$ cat config.mk
export PLATFORM = ihp-sg13g2
export DESIGN_NAME = keypad_scanner
export DESIGN_NICKNAME = d
export VERILOG_FILES = /design/src/rtl/keypad_pkg.sv /design/src/rtl/kp_col_scanner.sv /design/src/rtl/keypad_scanner.sv
export SDC_FILE = /design/constraint.sdc
export NUM_CORES = 1
export LEC_CHECK = 0
export BUFFER_PORTS_ARGS = -buffer_cell sg13g2_buf_2
export CAP_MARGIN = 20
export CORE_ASPECT_RATIO = 0.9
export CORE_MARGIN = 20
export CORE_UTILIZATION = 60
export DETAILED_ROUTE_END_ITERATION = 12
export MAX_ROUTING_LAYER = Metal4
export PLACE_DENSITY = 0.81
export SKIP_CTS_REPAIR_TIMING = 1
export SYNTH_ARGS = -nofsm -noshare
export SYNTH_HDL_FRONTEND = slang
export SYNTH_SLANG_ARGS = --single-unit
$ cat constraint.sdc
create_clock -name clk -period 6.2 [get_ports clk]
set_clock_uncertainty 0.2 [all_clocks]
set_input_delay 0.62 -clock clk [delete_from_list [all_inputs] [get_ports clk]]
set_output_delay 0.62 -clock clk [all_outputs]
set_load 0.1 [all_outputs]
$ cat src/rtl/keypad_pkg.sv
// keypad_pkg: state type, hex keymap and bit-count helper shared by the keypad scanner
package keypad_pkg;

    typedef enum logic [1:0] {IDLE, PRESS_PEND, HELD, REL_PEND} kp_state_t;

    // KEY_MAP[row][col], rows top-down, columns left-right
    localparam logic [3:0] KEY_MAP [4][4] = '{
        '{4'h1, 4'h2, 4'h3, 4'hA},
        '{4'h4, 4'h5, 4'h6, 4'hB},
        '{4'h7, 4'h8, 4'h9, 4'hC},
        '{4'h0, 4'hF, 4'hE, 4'hD}
    };

    function automatic logic [4:0] popcount16(input logic [15:0] v);
        popcount16 = '0;
        for (int i = 0; i < 16; i++)
            popcount16 = popcount16 + {4'd0, v[i]};
    endfunction

endpackage

$ cat src/rtl/kp_col_scanner.sv
// kp_col_scanner: drives one column low at a time, synchronizes the rows and assembles a 16-bit pressed map per frame
module kp_col_scanner #(
    parameter int COL_SETTLE_CYC = 5000
) (
    input  logic        clk,
    input  logic        rst,
    input  logic [3:0]  row,
    output logic [3:0]  col,
    output logic [15:0] map,
    output logic        map_valid
);

    localparam int CW = $clog2(COL_SETTLE_CYC);
    localparam logic [CW-1:0] LAST = CW'(COL_SETTLE_CYC - 1);

    logic [3:0]    row_meta, row_sync;
    logic [CW-1:0] settle_cnt;
    logic [1:0]    col_idx;
    logic          terminal;

    assign terminal = settle_cnt == LAST;

    // map bit index is col*4 + row; map_valid fires the cycle after the col3 capture
    always_ff @(posedge clk or posedge rst) begin
        if (rst) begin
            row_meta   <= 4'hF;
            row_sync   <= 4'hF;
            settle_cnt <= '0;
            col_idx    <= '0;
            col        <= 4'b1110;
            map        <= '0;
            map_valid  <= 1'b0;
        end else begin
            row_meta  <= row;
            row_sync  <= row_meta;
            map_valid <= terminal && col_idx == 2'd3;
            if (terminal) begin
                settle_cnt                <= '0;
                map[{col_idx, 2'b00} +: 4] <= ~row_sync;
                col_idx                   <= col_idx + 2'd1;
                col                       <= {col[2:0], col[3]};
            end else begin
                settle_cnt <= settle_cnt + CW'(1);
            end
        end
    end

endmodule

$ cat src/rtl/keypad_scanner.sv
// keypad_scanner: classifies each scanned frame and debounces presses/releases across whole frames
module keypad_scanner
    import keypad_pkg::*;
#(
    parameter int COL_SETTLE_CYC = 5000,
    parameter int STABLE_SCANS   = 8
) (
    input  logic       clk,
    input  logic       rst,
    input  logic [3:0] row,
    output logic [3:0] col,
    output logic [3:0] key_code,
    output logic       key_valid,
    output logic       key_press,
    output logic       key_release,
    output logic       multi_key,
    output logic       frame_done
);

    localparam int SW = $clog2(STABLE_SCANS + 1);
    localparam logic [SW-1:0] LAST = SW'(STABLE_SCANS);

    logic [15:0]   map;
    logic          map_valid;
    kp_state_t     state;
    logic [SW-1:0] stable_cnt, next_cnt;
    logic [3:0]    cand, idx;
    logic [4:0]    ones;
    logic          single, multi, held_bit, run_done;

    kp_col_scanner #(.COL_SETTLE_CYC(COL_SETTLE_CYC)) u_scan (
        .clk       (clk),
        .rst       (rst),
        .row       (row),
        .col       (col),
        .map       (map),
        .map_valid (map_valid)
    );

    always_comb begin
        idx = '0;
        for (int i = 0; i < 16; i++)
            if (map[i]) idx = 4'(i);
    end

    assign ones     = popcount16(map);
    assign single   = ones == 5'd1;
    assign multi    = ones > 5'd1;
    assign held_bit = map[cand];
    assign next_cnt = stable_cnt + SW'(1);
    assign run_done = next_cnt == LAST;

    // cand doubles as the held key's map index while in HELD/REL_PEND
    always_ff @(posedge clk or posedge rst) begin
        if (rst) begin
            state       <= IDLE;
            stable_cnt  <= '0;
            cand        <= '0;
            key_code    <= '0;
            key_valid   <= 1'b0;
            key_press   <= 1'b0;
            key_release <= 1'b0;
            multi_key   <= 1'b0;
            frame_done  <= 1'b0;
        end else begin
            frame_done  <= map_valid;
            key_press   <= 1'b0;
            key_release <= 1'b0;
            if (map_valid) begin
                multi_key <= multi;
                case (state)
                    IDLE: if (single) begin
                        cand       <= idx;
                        stable_cnt <= SW'(1);
                        state      <= PRESS_PEND;
                    end
                    PRESS_PEND: if (!single) begin
                        state <= IDLE;
                    end else if (idx != cand) begin
                        cand       <= idx;
                        stable_cnt <= SW'(1);
                    end else begin
                        stable_cnt <= next_cnt;
                        if (run_done) begin
                            key_code  <= KEY_MAP[cand[1:0]][cand[3:2]];
                            key_valid <= 1'b1;
                            key_press <= 1'b1;
                            state     <= HELD;
                        end
                    end
                    HELD: if (!held_bit) begin
                        stable_cnt <= SW'(1);
                        state      <= REL_PEND;
                    end
                    REL_PEND: if (held_bit) begin
                        state <= HELD;
                    end else begin
                        stable_cnt <= next_cnt;
                        if (run_done) begin
                            key_valid   <= 1'b0;
                            key_release <= 1'b1;
                            state       <= IDLE;
                        end
                    end
                    default: state <= IDLE;
                endcase
            end
        end
    end

endmodule

# == After elaboration in Yosys (flattened, before gate mapping) ==
# Index checks and enable logic that the tools add are counted.
# totals
out_inout_bits,13
wordCells,130
inputBits,6
ff_bits,63
# op_classes
eq_ne,19
n_addsub,19
shift,2
mux,57
magnitude_cmp,4
n_reduce_logical,9
n_bitwise,4
# op_table
op,count
$mux W4,24
$add A5 B1 Y5,11
$bmux W16 S2,1
$mux W16,2
$bwmux W16,1
$ne A2 B2 Y1 const B,8
$pmux W4 S4,1
$shift A4 B6 Y16 const A,1
$shiftx A4 B6 Y16,1
$mux W1,15
$reduce_and A5 Y1,3
$mux W2,7
$add A13 B1 Y13 const B,1
$eq A13 B13 Y1 const B,1
$mux W13,1
$ne A3 B3 Y1 const B,3
$bmux W4 S2,1
$pmux W2 S4,1
$pmux W4 S2,1
$reduce_and A7 Y1,1
$eq A2 B2 Y1 const B,3
$ge A3 B3 Y1 const B,2
$neg A4 Y6,1
$not A2 Y3,2
other kinds (20),21

# == Longest topological paths before layout ==
# Gate-level depths: netlist of the first run.
# depth
ltp_word,20
mapped_depth,13
ltp_nobuf,11

# == Modules after synthesis ==
# A second synthesis of the first run with hierarchy kept.
# hier_totals
hier_cells,318
hier_area_um2,6098.0
# modules_own_cells
module,cells_each,area_per_inst_um2,instances,seq_area_each_um2
kp_col_scanner,133,3226.0,1,2155.5
keypad_scanner,185,2872.0,1,930.8

# == Worst setup path before layout of the first run ==
# No wires, ideal clock.
# synth_timing
path_type,reg-to-reg
startpoint,reg u_scan.map[15]
endpoint,reg key_code[0]
t_required_ps,5876
arrival_ps,1904
setup_slack_ps,3972
stages_incl_launch_ff,14
path_cell_list,dfrbpq_1 > buf_2 > a21o_1 > a21oi_1 > nor4_1 > xor2_1 > and4_1 > nor4_2 > mux2_1 > a21oi_2 > and2_2 > buf_8 > nand2_2 > mux2_1
# synth_via
elab_chain_cells,4
elab_cells_between_ends,6
classes_between,1 x add/sub; 2 x eq/ne; 1 x mux; 1 x bitwise; 1 x reduce/logical
# synth_lines
element,line_no,source
start: declaration,kp_col_scanner.sv:9,"output logic [15:0] map,"
start signal: indexed assignment,kp_col_scanner.sv:39,"map[{col_idx, 2'b00} +: 4] <= ~row_sync;"
"parallel branches: the longest is 3 deep, another holds $add A5 B1 Y5",n/a,
$reduce_and A5 Y1 (no line) *,n/a,
end signal: assignment,keypad_scanner.sv:85,key_code <= KEY_MAP[cand[1:0]][cand[3:2]];
end: declaration,keypad_scanner.sv:12,"output logic [3:0] key_code,"
# Mark *: on every way between the ends.
# A chain may end at the register's enable or synchronous reset.

# == Worst setup path after layout of the first run ==
# layout_timing
startpoint,reg u_scan.map[15]
endpoint,reg key_code[2]
# The elaborated chain is that of the path after synthesis.

==> metrics.csv, run 1 <==
stage,metric,value,unit
timing,hold_viol_final,2,
power_and_ir_drop,p_sw_share,13.8,%
power_and_ir_drop,peakVddDrop,0.00158,V
floorplan,core,10400,um^2
power_and_ir_drop,intPower,744,uW
routing,dr.pass1.iters,4,
cts,cts-root-buf,buf_4,
floorplan,die-area,21000,um^2
timing,drv_slew,0,
routing,drcViolationCount,0,
global_route,antenna_found_initial,0,
power_and_ir_drop,power_frac_comb,0.9,%
cells_and_area,drive_gt1_share,9.53,%
timing,hold_slack,-5.26,ps
logic_synthesis,synth_area_leaders,"dfrbpq_1 47%, xnor2_1 5.5%, mux2_1 5.2%, o21ai_1 4.9%, nor2_1 4.0%",
place,gp_congestion,0.591,
power_and_ir_drop,seq_power_share,63.6,%
routing,vias,2802,
power_and_ir_drop,switching_power,119,uW
logic_synthesis,seq_area_frac_synth,46.7,%
floorplan,rows,25,
global_route,grt_pass1_wl,16100,um
cells_and_area,nNetsFinal,437,
routing,postRouteAntennaNets,0,
floorplan,dieWidth,151,um
timing,tightest_slew,331,ps
global_route,track_usage,9.24,%
routing,avgRoutedWirePerCell,22.8,um
critical_path,worst-path-buf-inv,1,
global_route,grt_max_degree,17,
critical_path,startpoint_type,register,
timing,setup-tns-final,0,ps
critical_path,crit_path_max_fanout,8,
outcome,violations,"hold timing, fanout limit",
power_and_ir_drop,p_clk_share,35.5,%
routing,drtIter0Drc,142,
place,hpwl,7580,um
place,io_buffer_count,18,
critical_path,crit_path_frequent_cell,mux2_1,
timing,fin_crit_sh,41.8,%
critical_path,cpLargestDelayFamily,simple AND/OR/NAND/NOR gates,
critical_path,path_cells,buf_1 -> a21o_1 -> a21oi_1 -> nor4_1 -> xor2_1 -> and4_1 -> nor4_2 -> mux2_1 -> a21oi_2 -> and2_2 -> nand2_2 -> mux2_1,
cells_and_area,fin_area,7040,um^2
routing,drt-vias-per-instance,6.52,
flow_run,drv_cap,0,
timing,rsz0062_at_grt,no,
logic_synthesis,syn-cell-area,6600,um^2
timing,finalSetupViolCount,0,
critical_path,endpoint_kind,register,
global_route,grt-ovfl-total,0,
critical_path,slowest_stage,nor4_1,
cts,clkTransAtPathRegs,30,ps
logic_synthesis,synth-seq-cells,63,
place,postPlaceCellArea,6630,um^2
floorplan,start_util,63.3,%
logic_synthesis,synthFlopType,dfrbpq_1,
cts,insertion_delay,330,ps
outcome,status,finished with violations,
floorplan,ioPinCount,19,
routing,wl_metal3,4200,um
logic_synthesis,synth_top_cell_area_share,46.7,%
logic_synthesis,synthTopCellsByCount,"63 x dfrbpq_1, 36 x nor2_1, 36 x o21ai_1, 35 x nand2_1, 33 x inv_1",
cts,clock-sinks,63,
worst_hold_path,hold_path_class,reg -> reg,
cts,cts_tree,done,
routing,wl_metal4,346,um
floorplan,taps,0,
logic_synthesis,synth.most_common_cell,dfrbpq_1,
routing,wl_metal2,5240,um
cts,cts_buffer_depth,2,
power_and_ir_drop,powerDensity,123,nW/um^2
cells_and_area,antenna_cells,0,
critical_path,arrival,2600,ps
logic_synthesis,synthCells,402,
timing,drv_fanout,1,
routing,wl,9790,um
critical_path,max_stage_delay,300,ps
logic_synthesis,yosysUniqueCellTypes,35,
global_route,grt_pass1_vias,2756,
logic_synthesis,yosys_warnings,1,
cts,numCtsBuffers,17,
timing,slew_headroom,86.8,%
timing,fmax,386,MHz
critical_path,worstPathRequired,6210,ps
critical_path,worstSetupPathType,reg -> reg,
logic_synthesis,syn_nets,408,
power_and_ir_drop,power.leakage,0.251,uW
cells_and_area,area_growth_syn_to_layout,6.62,%
cells_and_area,utilization,67.5,%
timing,fin_crit,2590,ps
logic_synthesis,synth_top_cell_by_area,dfrbpq_1,
logic_synthesis,avgSynthCellArea,16.4,um^2
floorplan,dieHeight,140,um
cts,h-tree-depth,4,
[logic make-up (layout without fill, tap and decap cells)]
| logic type | after synthesis | count (layout) | synth area share [%] |
|---|---|---|---|
| AO/OA/AOI/OAI | 76 | 76 | 11.3 |
| flip-flops | 63 | 63 | 46.7 |
| AND/OR/NAND/NOR | 143 | 143 | 19.2 |
| buffers and inverters | 61 | 89 | 6.92 |
| XOR/XNOR | 34 | 34 | 7.47 |
| multiplexers | 25 | 25 | 8.41 |
[area by class of cell]
| type | instances | area (um^2) |
|---|---|---|
| flip-flops and latches | 63 | 3090 |
| clock inverters | 1 | 5.44 |
| multi-input cells | 278 | 3060 |
| clock buffers | 17 | 392 |
| inverters | 33 | 180 |
| repair buffers | 38 | 318 |
| fillers | 500 | 3390 |
[path summary, 6_finish.rpt]
check	slack [ps]	start	end	depth (start not counted)
min	-5	u_scan.row_meta[2]	u_scan.row_sync[2]	0
min reg2reg	-5	u_scan.row_meta[2]	u_scan.row_sync[2]	0
max in group asynchronous	4170	rst	u_scan.row_sync[2]	7
max reg2reg	3610	u_scan.map[15]	key_code[2]	12
max	3610	u_scan.map[15]	key_code[2]	12
min in group asynchronous	430	rst	key_code[0]	2
[power by group through the flow]
stage	clock (uW)	sequential, uW	combinational, uW
after floorplan	0	554	3.96
after global placement	0	554	7.10
after detailed placement	0	554	7.44
after CTS	314	549	7.45
after global routing	331	548	8.43
final	307	549	7.61
[per-stage QoR]
step	cells	hold WS [ps]	setup WS [ps]	power, uW
6_report	430	-5.26	3610	863
4_1_cts	429	-12.1	3660	870
2_1_floorplan	402	-16.4	3970	558
3_5_place_dp	411	-15.8	3670	561
5_1_grt	430	0.806	3450	888
3_3_place_gp	411	-15.2	3790	561
[routing by layer]
metal / vias to the layer above / global-route usage, % / share of wire, %
Metal5: - / - / 0
Metal4: 0 / 0 / 3.5
Metal3: 64 / 10.3 / 43
Metal2: 1274 / 17.1 / 54
Metal1: 1464 / - / -
[cells in the final DEF (no fill, tap or decap), types with 16 or more instances in the layout]
cell type | Yosys | routed
mux2_1 | 19 | 19
nor2_1 | 36 | 36
buf_1 | 17 | 19
a21oi_1 | 26 | 26
o21ai_1 | 36 | 36
buf_2 | 6 | 18
xnor2_1 | 25 | 25
nand2_1 | 35 | 35
inv_1 | 33 | 34
dfrbpq_1 | 63 | 63
buf_8 | 3 | 16
[sequential cells by signal, indices dropped and copies added (netlist names), 2 cells and up]
register / flops
u_scan.row_sync: 4
stable_cnt: 4
u_scan.row_meta: 4
cand: 4
u_scan.map: 16
u_scan.col: 4
u_scan.col_idx: 2
state: 2
key_code: 4
u_scan.settle_cnt: 13
No activity file was read; power rests on OpenSTA's default activity.
==> inputs of run 2 (changes only) <==
CORE_UTILIZATION = 55   (was 60)
PLACE_DENSITY = 0.78   (was 0.81)
clock period = 2.3 ns   (was 6.2 ns; I/O delays follow)
==> run 2 against run 1 <==
The run ends with fanout limit, setup timing unresolved. Worst hold slack better by 6.7 ps. Cell count up 8.4%. Design area up 5.6%. Largest cell class is now multi-input combinational cells. Largest power group unchanged.
==> metrics.csv, run 2 (same netlist as run 1, synthesis figures left out) <==
stage,metric,value,unit
outcome,status,finished with violations,
outcome,violations,"fanout limit, setup timing",
timing,slew_headroom,86.5,%
routing,vias,2864,
cells_and_area,antenna_cells,0,
cts,clock-sinks,63,
place,dp_cells,427,
critical_path,endpoint_kind,register,
power_and_ir_drop,power.leakage,0.285,uW
place,postPlaceCellArea,6750,um^2
cts,insertion_delay,320,ps
cts,cts_buffer_depth,2,
global_route,antenna_found_initial,0,
global_route,grt-ovfl-total,0,
timing,rsz0062_at_grt,yes,
cells_and_area,largest_reg_flops,16,
cts,h-tree-depth,4,
place,hpwl,7740,um
timing,finalSetupViolCount,4,
critical_path,worstPathRequired,2310,ps
flow_run,drv_cap,0,
cells_and_area,top_register,u_scan.map,
critical_path,worst-r2r-setup-slack,-7,ps
timing,hold_viol_final,0,
cts,numCtsBuffers,17,
timing,fin_crit,2310,ps
cts,cts-root-buf,buf_4,
critical_path,crit_path_max_fanout,5,
routing,dr.pass1.iters,4,
routing,drcViolationCount,0,
place,gp_congestion,0.608,
floorplan,die-area,22400,um^2
critical_path,arrival,2310,ps
timing,drv_fanout,1,
floorplan,dieHeight,144,um
routing,drtIter0Drc,126,
global_route,grt_pass1_wl,16300,um
timing,fmax,433,MHz
place,place_ws,-40.9,ps
global_route,grt_pass1_vias,2819,
floorplan,core,11300,um^2
cells_and_area,regArea,3090,um^2
floorplan,rows,26,
critical_path,r2r_start,u_scan.map[5],
timing,drv_slew,0,
timing,setup_ws,-7.49,ps
cts,cts_tree,done,
cells_and_area,drive_gt1_share,12.2,%
critical_path,r2r_end,key_code[2],
cells_and_area,area_growth_syn_to_layout,12.6,%
floorplan,start_util,58.3,%
global_route,grt_max_degree,17,
cells_and_area,layout_common_cells,"59 x dfrbpq_1, 43 x buf_1, 36 x nor2_1, 36 x o21ai_1",
critical_path,crit_end,key_code[2],
cells_and_area,layout_commonest_cell,dfrbpq_1,
cells_and_area,nNetsFinal,473,
power_and_ir_drop,powerDensity,312,nW/um^2
critical_path,crit_path_start,u_scan.map[5],
global_route,track_usage,8.92,%
floorplan,dieWidth,156,um
place,io_buffer_count,18,
worst_hold_path,hold_path_class,reg -> reg,
routing,wl,10200,um
routing,avgRoutedWirePerCell,21.9,um
critical_path,worstSetupPathType,reg -> reg,
cells_and_area,reg.largest.list,"u_scan.map (16), u_scan.settle_cnt (13)",
routing,drt-vias-per-instance,6.15,
cells_and_area,fin_area,7440,um^2
timing,tightest_slew,338,ps
floorplan,taps,0,
cells_and_area,instances_no_fill,466,
critical_path,worstRegToRegCells,13,
routing,postRouteAntennaNets,0,
power_and_ir_drop,power,2320,uW
cts,clkTransAtPathRegs,30,ps
critical_path,startpoint_type,register,
power_and_ir_drop,peakVddDrop,0.00333,V
floorplan,ioPinCount,19,
timing,fin_crit_sh,100,%
timing,hold_slack,1.45,ps
cells_and_area,multi_input_area,3110,um^2
cells_and_area,fillers,553,
[run 2: cell count changes in the layout (fill, tap and decap cells not counted), moves of 2 or more]
cell / delta
a21oi_1: -2
a21oi_2: +2
buf_1: +24
buf_2: +3
buf_4: +2
dfrbpq_1: -4
dfrbpq_2: +4
dlygate4sd3_1: +7
nor4_1: -2
nor4_2: +2
[run 2: power by group]
group / switching [uW] / internal, uW / total (uW)
sequential: 3.08 / 1480 / 1480
clock: 290 / 523 / 814
combinational: 16.1 / 12.3 / 28.4
[run 2: how the worst min path moves through the flow]
stage | from | to | slack [ps] | cells past startpoint
floorplan | u_scan.row_meta[0] | u_scan.row_sync[0] | -20 | 0
global placement | u_scan.row_meta[2] | u_scan.row_sync[2] | -20 | 0
detailed placement | u_scan.row_meta[3] | u_scan.row_sync[3] | -20 | 0
CTS | row[3] | u_scan.row_meta[3] | -200 | 2
global route | u_scan.row_meta[2] | u_scan.row_sync[2] | 4 | 0
finish | u_scan.row_meta[2] | u_scan.row_sync[2] | 1 | 0
[run 2: final cells by class]
| class | count | share of cell area, % |
|---|---|---|
| inverter | 33 | 2.41 |
| timing repair buffer | 74 | 8.90 |
| sequential | 63 | 41.6 |
| clock buffer | 17 | 5.27 |
| clock inverter | 1 | 0.0732 |
| multi-input combinational | 278 | 41.8 |
[run 2: per-layer routing]
layer   up-vias  wire length (um)  global-route usage (%)
Metal5        -                 0                       -
Metal2     1282              5440                    16.0
Metal3       49              4490                    10.2
Metal4        0               295                   0.128
Metal1     1533                 -                       -
[run 2: through the flow]
step,setup TNS [ps],util [%]
2_1_floorplan,0,-
3_3_place_gp,0,59.6
3_5_place_dp,-200,59.6
4_1_cts,-306,63.1
5_1_grt,-2090,65.7
6_report,-15.4,65.7
[run 2: critical path, stage by stage, from the launching register on]
cell and delay, ps:
dfrbpq_2 180, xnor2_1 110, xnor2_1 190, buf_1 110, o21ai_1 60, nand4_1 140, buf_4 110, and4_1 90
nor4_2 240, mux2_1 250, a21oi_2 110, and2_2 140, nand2_2 100, mux2_1 150
==> inputs of run 3 (changes only) <==
ABC_AREA = 1   (was not set)
==> run 3 against run 2 <==
Cell count increased by 17%. Total power increased by 0.23%. First-iteration DRC count increased by 21%. Critical path type unchanged. The run ends with hold timing, fanout limit, setup timing unresolved. Clock power increased by 0.6%. Critical path depth increased by 9.
==> metrics.csv, run 3 <==
stage,metric,value,unit
floorplan,dieWidth,152,um
logic_synthesis,synth_top_cell_area_share,49.3,%
timing,fin_crit_sh,111,%
place,hpwl,8170,um
logic_synthesis,yosys_warnings,1,
logic_synthesis,syn-cell-area,6260,um^2
routing,postRouteAntennaNets,0,
cts,h-tree-depth,4,
floorplan,rows,26,
cells_and_area,layout_commonest_cell,buf_1,
timing,rsz0062_at_grt,yes,
timing,drv_slew,0,
logic_synthesis,synth.most_common_cell,nand2_1,
floorplan,die-area,21500,um^2
routing,dr.pass1.iters,4,
routing,drtIter0Drc,152,
floorplan,start_util,57.0,%
critical_path,r2r_start,u_scan.map[1],
cts,cts_buffer_depth,2,
critical_path,worstRegToRegCells,22,
logic_synthesis,synthFlopType,dfrbpq_1,
timing,hold_slack,-7.51,ps
cells_and_area,area_growth_syn_to_layout,19.8,%
cells_and_area,instances_no_fill,547,
critical_path,crit_path_frequent_cell,nand2_2,
logic_synthesis,synth_area_leaders,"dfrbpq_1 49%, nand2_1 8.5%, inv_1 5.7%, o21ai_1 5.4%, nand3_1 4.6%",
logic_synthesis,synthTopCellsByCount,"73 x nand2_1, 65 x inv_1, 63 x dfrbpq_1, 37 x o21ai_1, 32 x nand3_1",
logic_synthesis,seq_area_frac_synth,49.3,%
global_route,grt_max_degree,17,
critical_path,worst-path-buf-inv,3,
timing,finalSetupViolCount,16,
cells_and_area,fin_area,7500,um^2
critical_path,crit_path_start,u_scan.map[1],
cts,clock-sinks,63,
cts,numCtsBuffers,17,
cells_and_area,largest_reg_flops,16,
place,postPlaceCellArea,6860,um^2
timing,slew_headroom,87.1,%
power_and_ir_drop,power.leakage,0.261,uW
cts,clkTransAtPathRegs,30,ps
critical_path,startpoint_type,register,
cells_and_area,layout_common_cells,"73 x buf_1, 71 x nand2_1, 64 x inv_1",
outcome,violations,"hold timing, fanout limit, setup timing",
logic_synthesis,syn_nets,439,
flow_run,drv_cap,0,
cts,cts-root-buf,buf_4,
place,place_ws,-247,ps
critical_path,crit_path_max_fanout,4,
timing,drv_fanout,1,
logic_synthesis,avgSynthCellArea,14.5,um^2
critical_path,arrival,2570,ps
routing,vias,3125,
logic_synthesis,yosysUniqueCellTypes,27,
global_route,track_usage,9.68,%
place,io_buffer_count,18,
floorplan,core,11000,um^2
critical_path,r2r_end,state[1],
timing,tightest_slew,324,ps
timing,hold_viol_final,2,
cts,cts_tree,done,
cells_and_area,utilization,68.2,%
cells_and_area,top_register,u_scan.map,
worst_hold_path,min_delay_path_depth,0,
routing,avgRoutedWirePerCell,19.9,um
power_and_ir_drop,powerDensity,310,nW/um^2
floorplan,dieHeight,141,um
cells_and_area,nNetsFinal,554,
timing,fmax,391,MHz
timing,setup_ws,-255,ps
logic_synthesis,synth_top_cell_by_area,dfrbpq_1,
global_route,grt-ovfl-total,0,
timing,fin_crit,2560,ps
critical_path,worstSetupPathType,reg -> reg,
cells_and_area,fillers,546,
critical_path,cpLargestDelayFamily,simple AND/OR/NAND/NOR gates,
logic_synthesis,synthCells,433,
place,dp_cells,510,
cts,insertion_delay,330,ps
place,gp_congestion,0.606,
floorplan,ioPinCount,19,
routing,drcViolationCount,0,
critical_path,endpoint_kind,register,
floorplan,taps,0,
power_and_ir_drop,peakVddDrop,0.00595,V
cells_and_area,drive_gt1_share,14.4,%
routing,drt-vias-per-instance,5.71,
outcome,status,finished with violations,
global_route,grt_pass1_wl,17300,um
critical_path,slowest_stage,dfrbpq_2,
critical_path,worst-path-stages,22,
critical_path,max_stage_delay,200,ps
critical_path,path_cells,inv_2 -> nand2_2 -> nand2_2 -> nand2_2 -> nand3_1 -> a21oi_2 -> xnor2_1 -> xor2_1 -> nand2_2 -> nand2_2 -> xnor2_1 -> nor2_2 -> buf_1 -> a21oi_1 -> nand2_2 -> a21oi_2 -> nand3_1 -> buf_1 -> nand3_1 -> nand3_1 -> nand2_1 -> nand2_1,
worst_hold_path,hold_path_class,reg -> reg,
logic_synthesis,synth-seq-cells,63,
critical_path,crit_end,state[1],
cells_and_area,antenna_cells,0,
critical_path,worstPathRequired,2310,ps
global_route,antenna_found_initial,0,
routing,wl,10900,um
global_route,grt_pass1_vias,3186,
cells_and_area,reg.largest.list,"u_scan.map (16), u_scan.settle_cnt (13)",
critical_path,worst-r2r-setup-slack,-260,ps
==> run 3: cell count changes in the layout (fill, tap and decap cells not counted), sizes merged, moves of 6 or more <==
| cell | previous run | this run |
|---|---|---|
| inv | 34 | 73 |
| xnor2 | 25 | 19 |
| nand3 | 12 | 32 |
| buf | 83 | 112 |
| mux2 | 20 | 0 |
| or3 | 6 | 0 |
| nand2 | 36 | 87 |
==> run 3: routing by layer <==
metal / wire [um] / GRT usage [%] / vias up
Metal3: 4910 / 11.8 / 62
Metal4: 339 / 0 / 0
Metal1: - / - / 1682
Metal2: 5620 / 16.4 / 1381
Metal5: 0 / - / -
==> run 3: worst min-delay path by stage <==
stage                    endpoint  slack (ps)               start
4_1_cts        u_scan.row_meta[0]        -200              row[0]
5_1_grt        u_scan.row_sync[0]           2  u_scan.row_meta[0]
6_report       u_scan.row_sync[2]          -8  u_scan.row_meta[2]
3_3_place_gp   u_scan.row_sync[0]         -20  u_scan.row_meta[0]
2_1_floorplan  u_scan.row_sync[0]         -20  u_scan.row_meta[0]
3_5_place_dp   u_scan.row_sync[2]         -20  u_scan.row_meta[2]
==> run 3: final cells by class <==
type	count	area (um^2)	area share (%)
clock buffer	17	392	5.22
clock inverter	1	5.44	0.0726
timing repair buffer	101	838	11.2
inverter	72	415	5.54
sequential	63	3090	41.2
multi-input combinational	293	2760	36.8
==> run 3: report_power, final <==
part | internal, uW | switching (uW)
sequential | 1480 | 1.54
combinational | 10.8 | 19.2
clock | 524 | 295
total | 2010 | 316
==> run 3: cells by family after synthesis <==
logic type | Yosys count | share of synthesized area [%]
DFF | 63 | 49.3
buffers and inverters | 77 | 7.13
and+or+nand+nor | 187 | 25.1
xor gates and xnor gates | 26 | 6.03
AOI/OAI and AO/OA | 80 | 12.5
==> run 3: per-stage QoR <==
step	TNS [ps]	total power, uW
after floorplan	0	1510
after global placement	-574	1510
after detailed placement	-3000	1510
after CTS	-3440	2340
after global routing	-6320	2390
final	-3270	2330
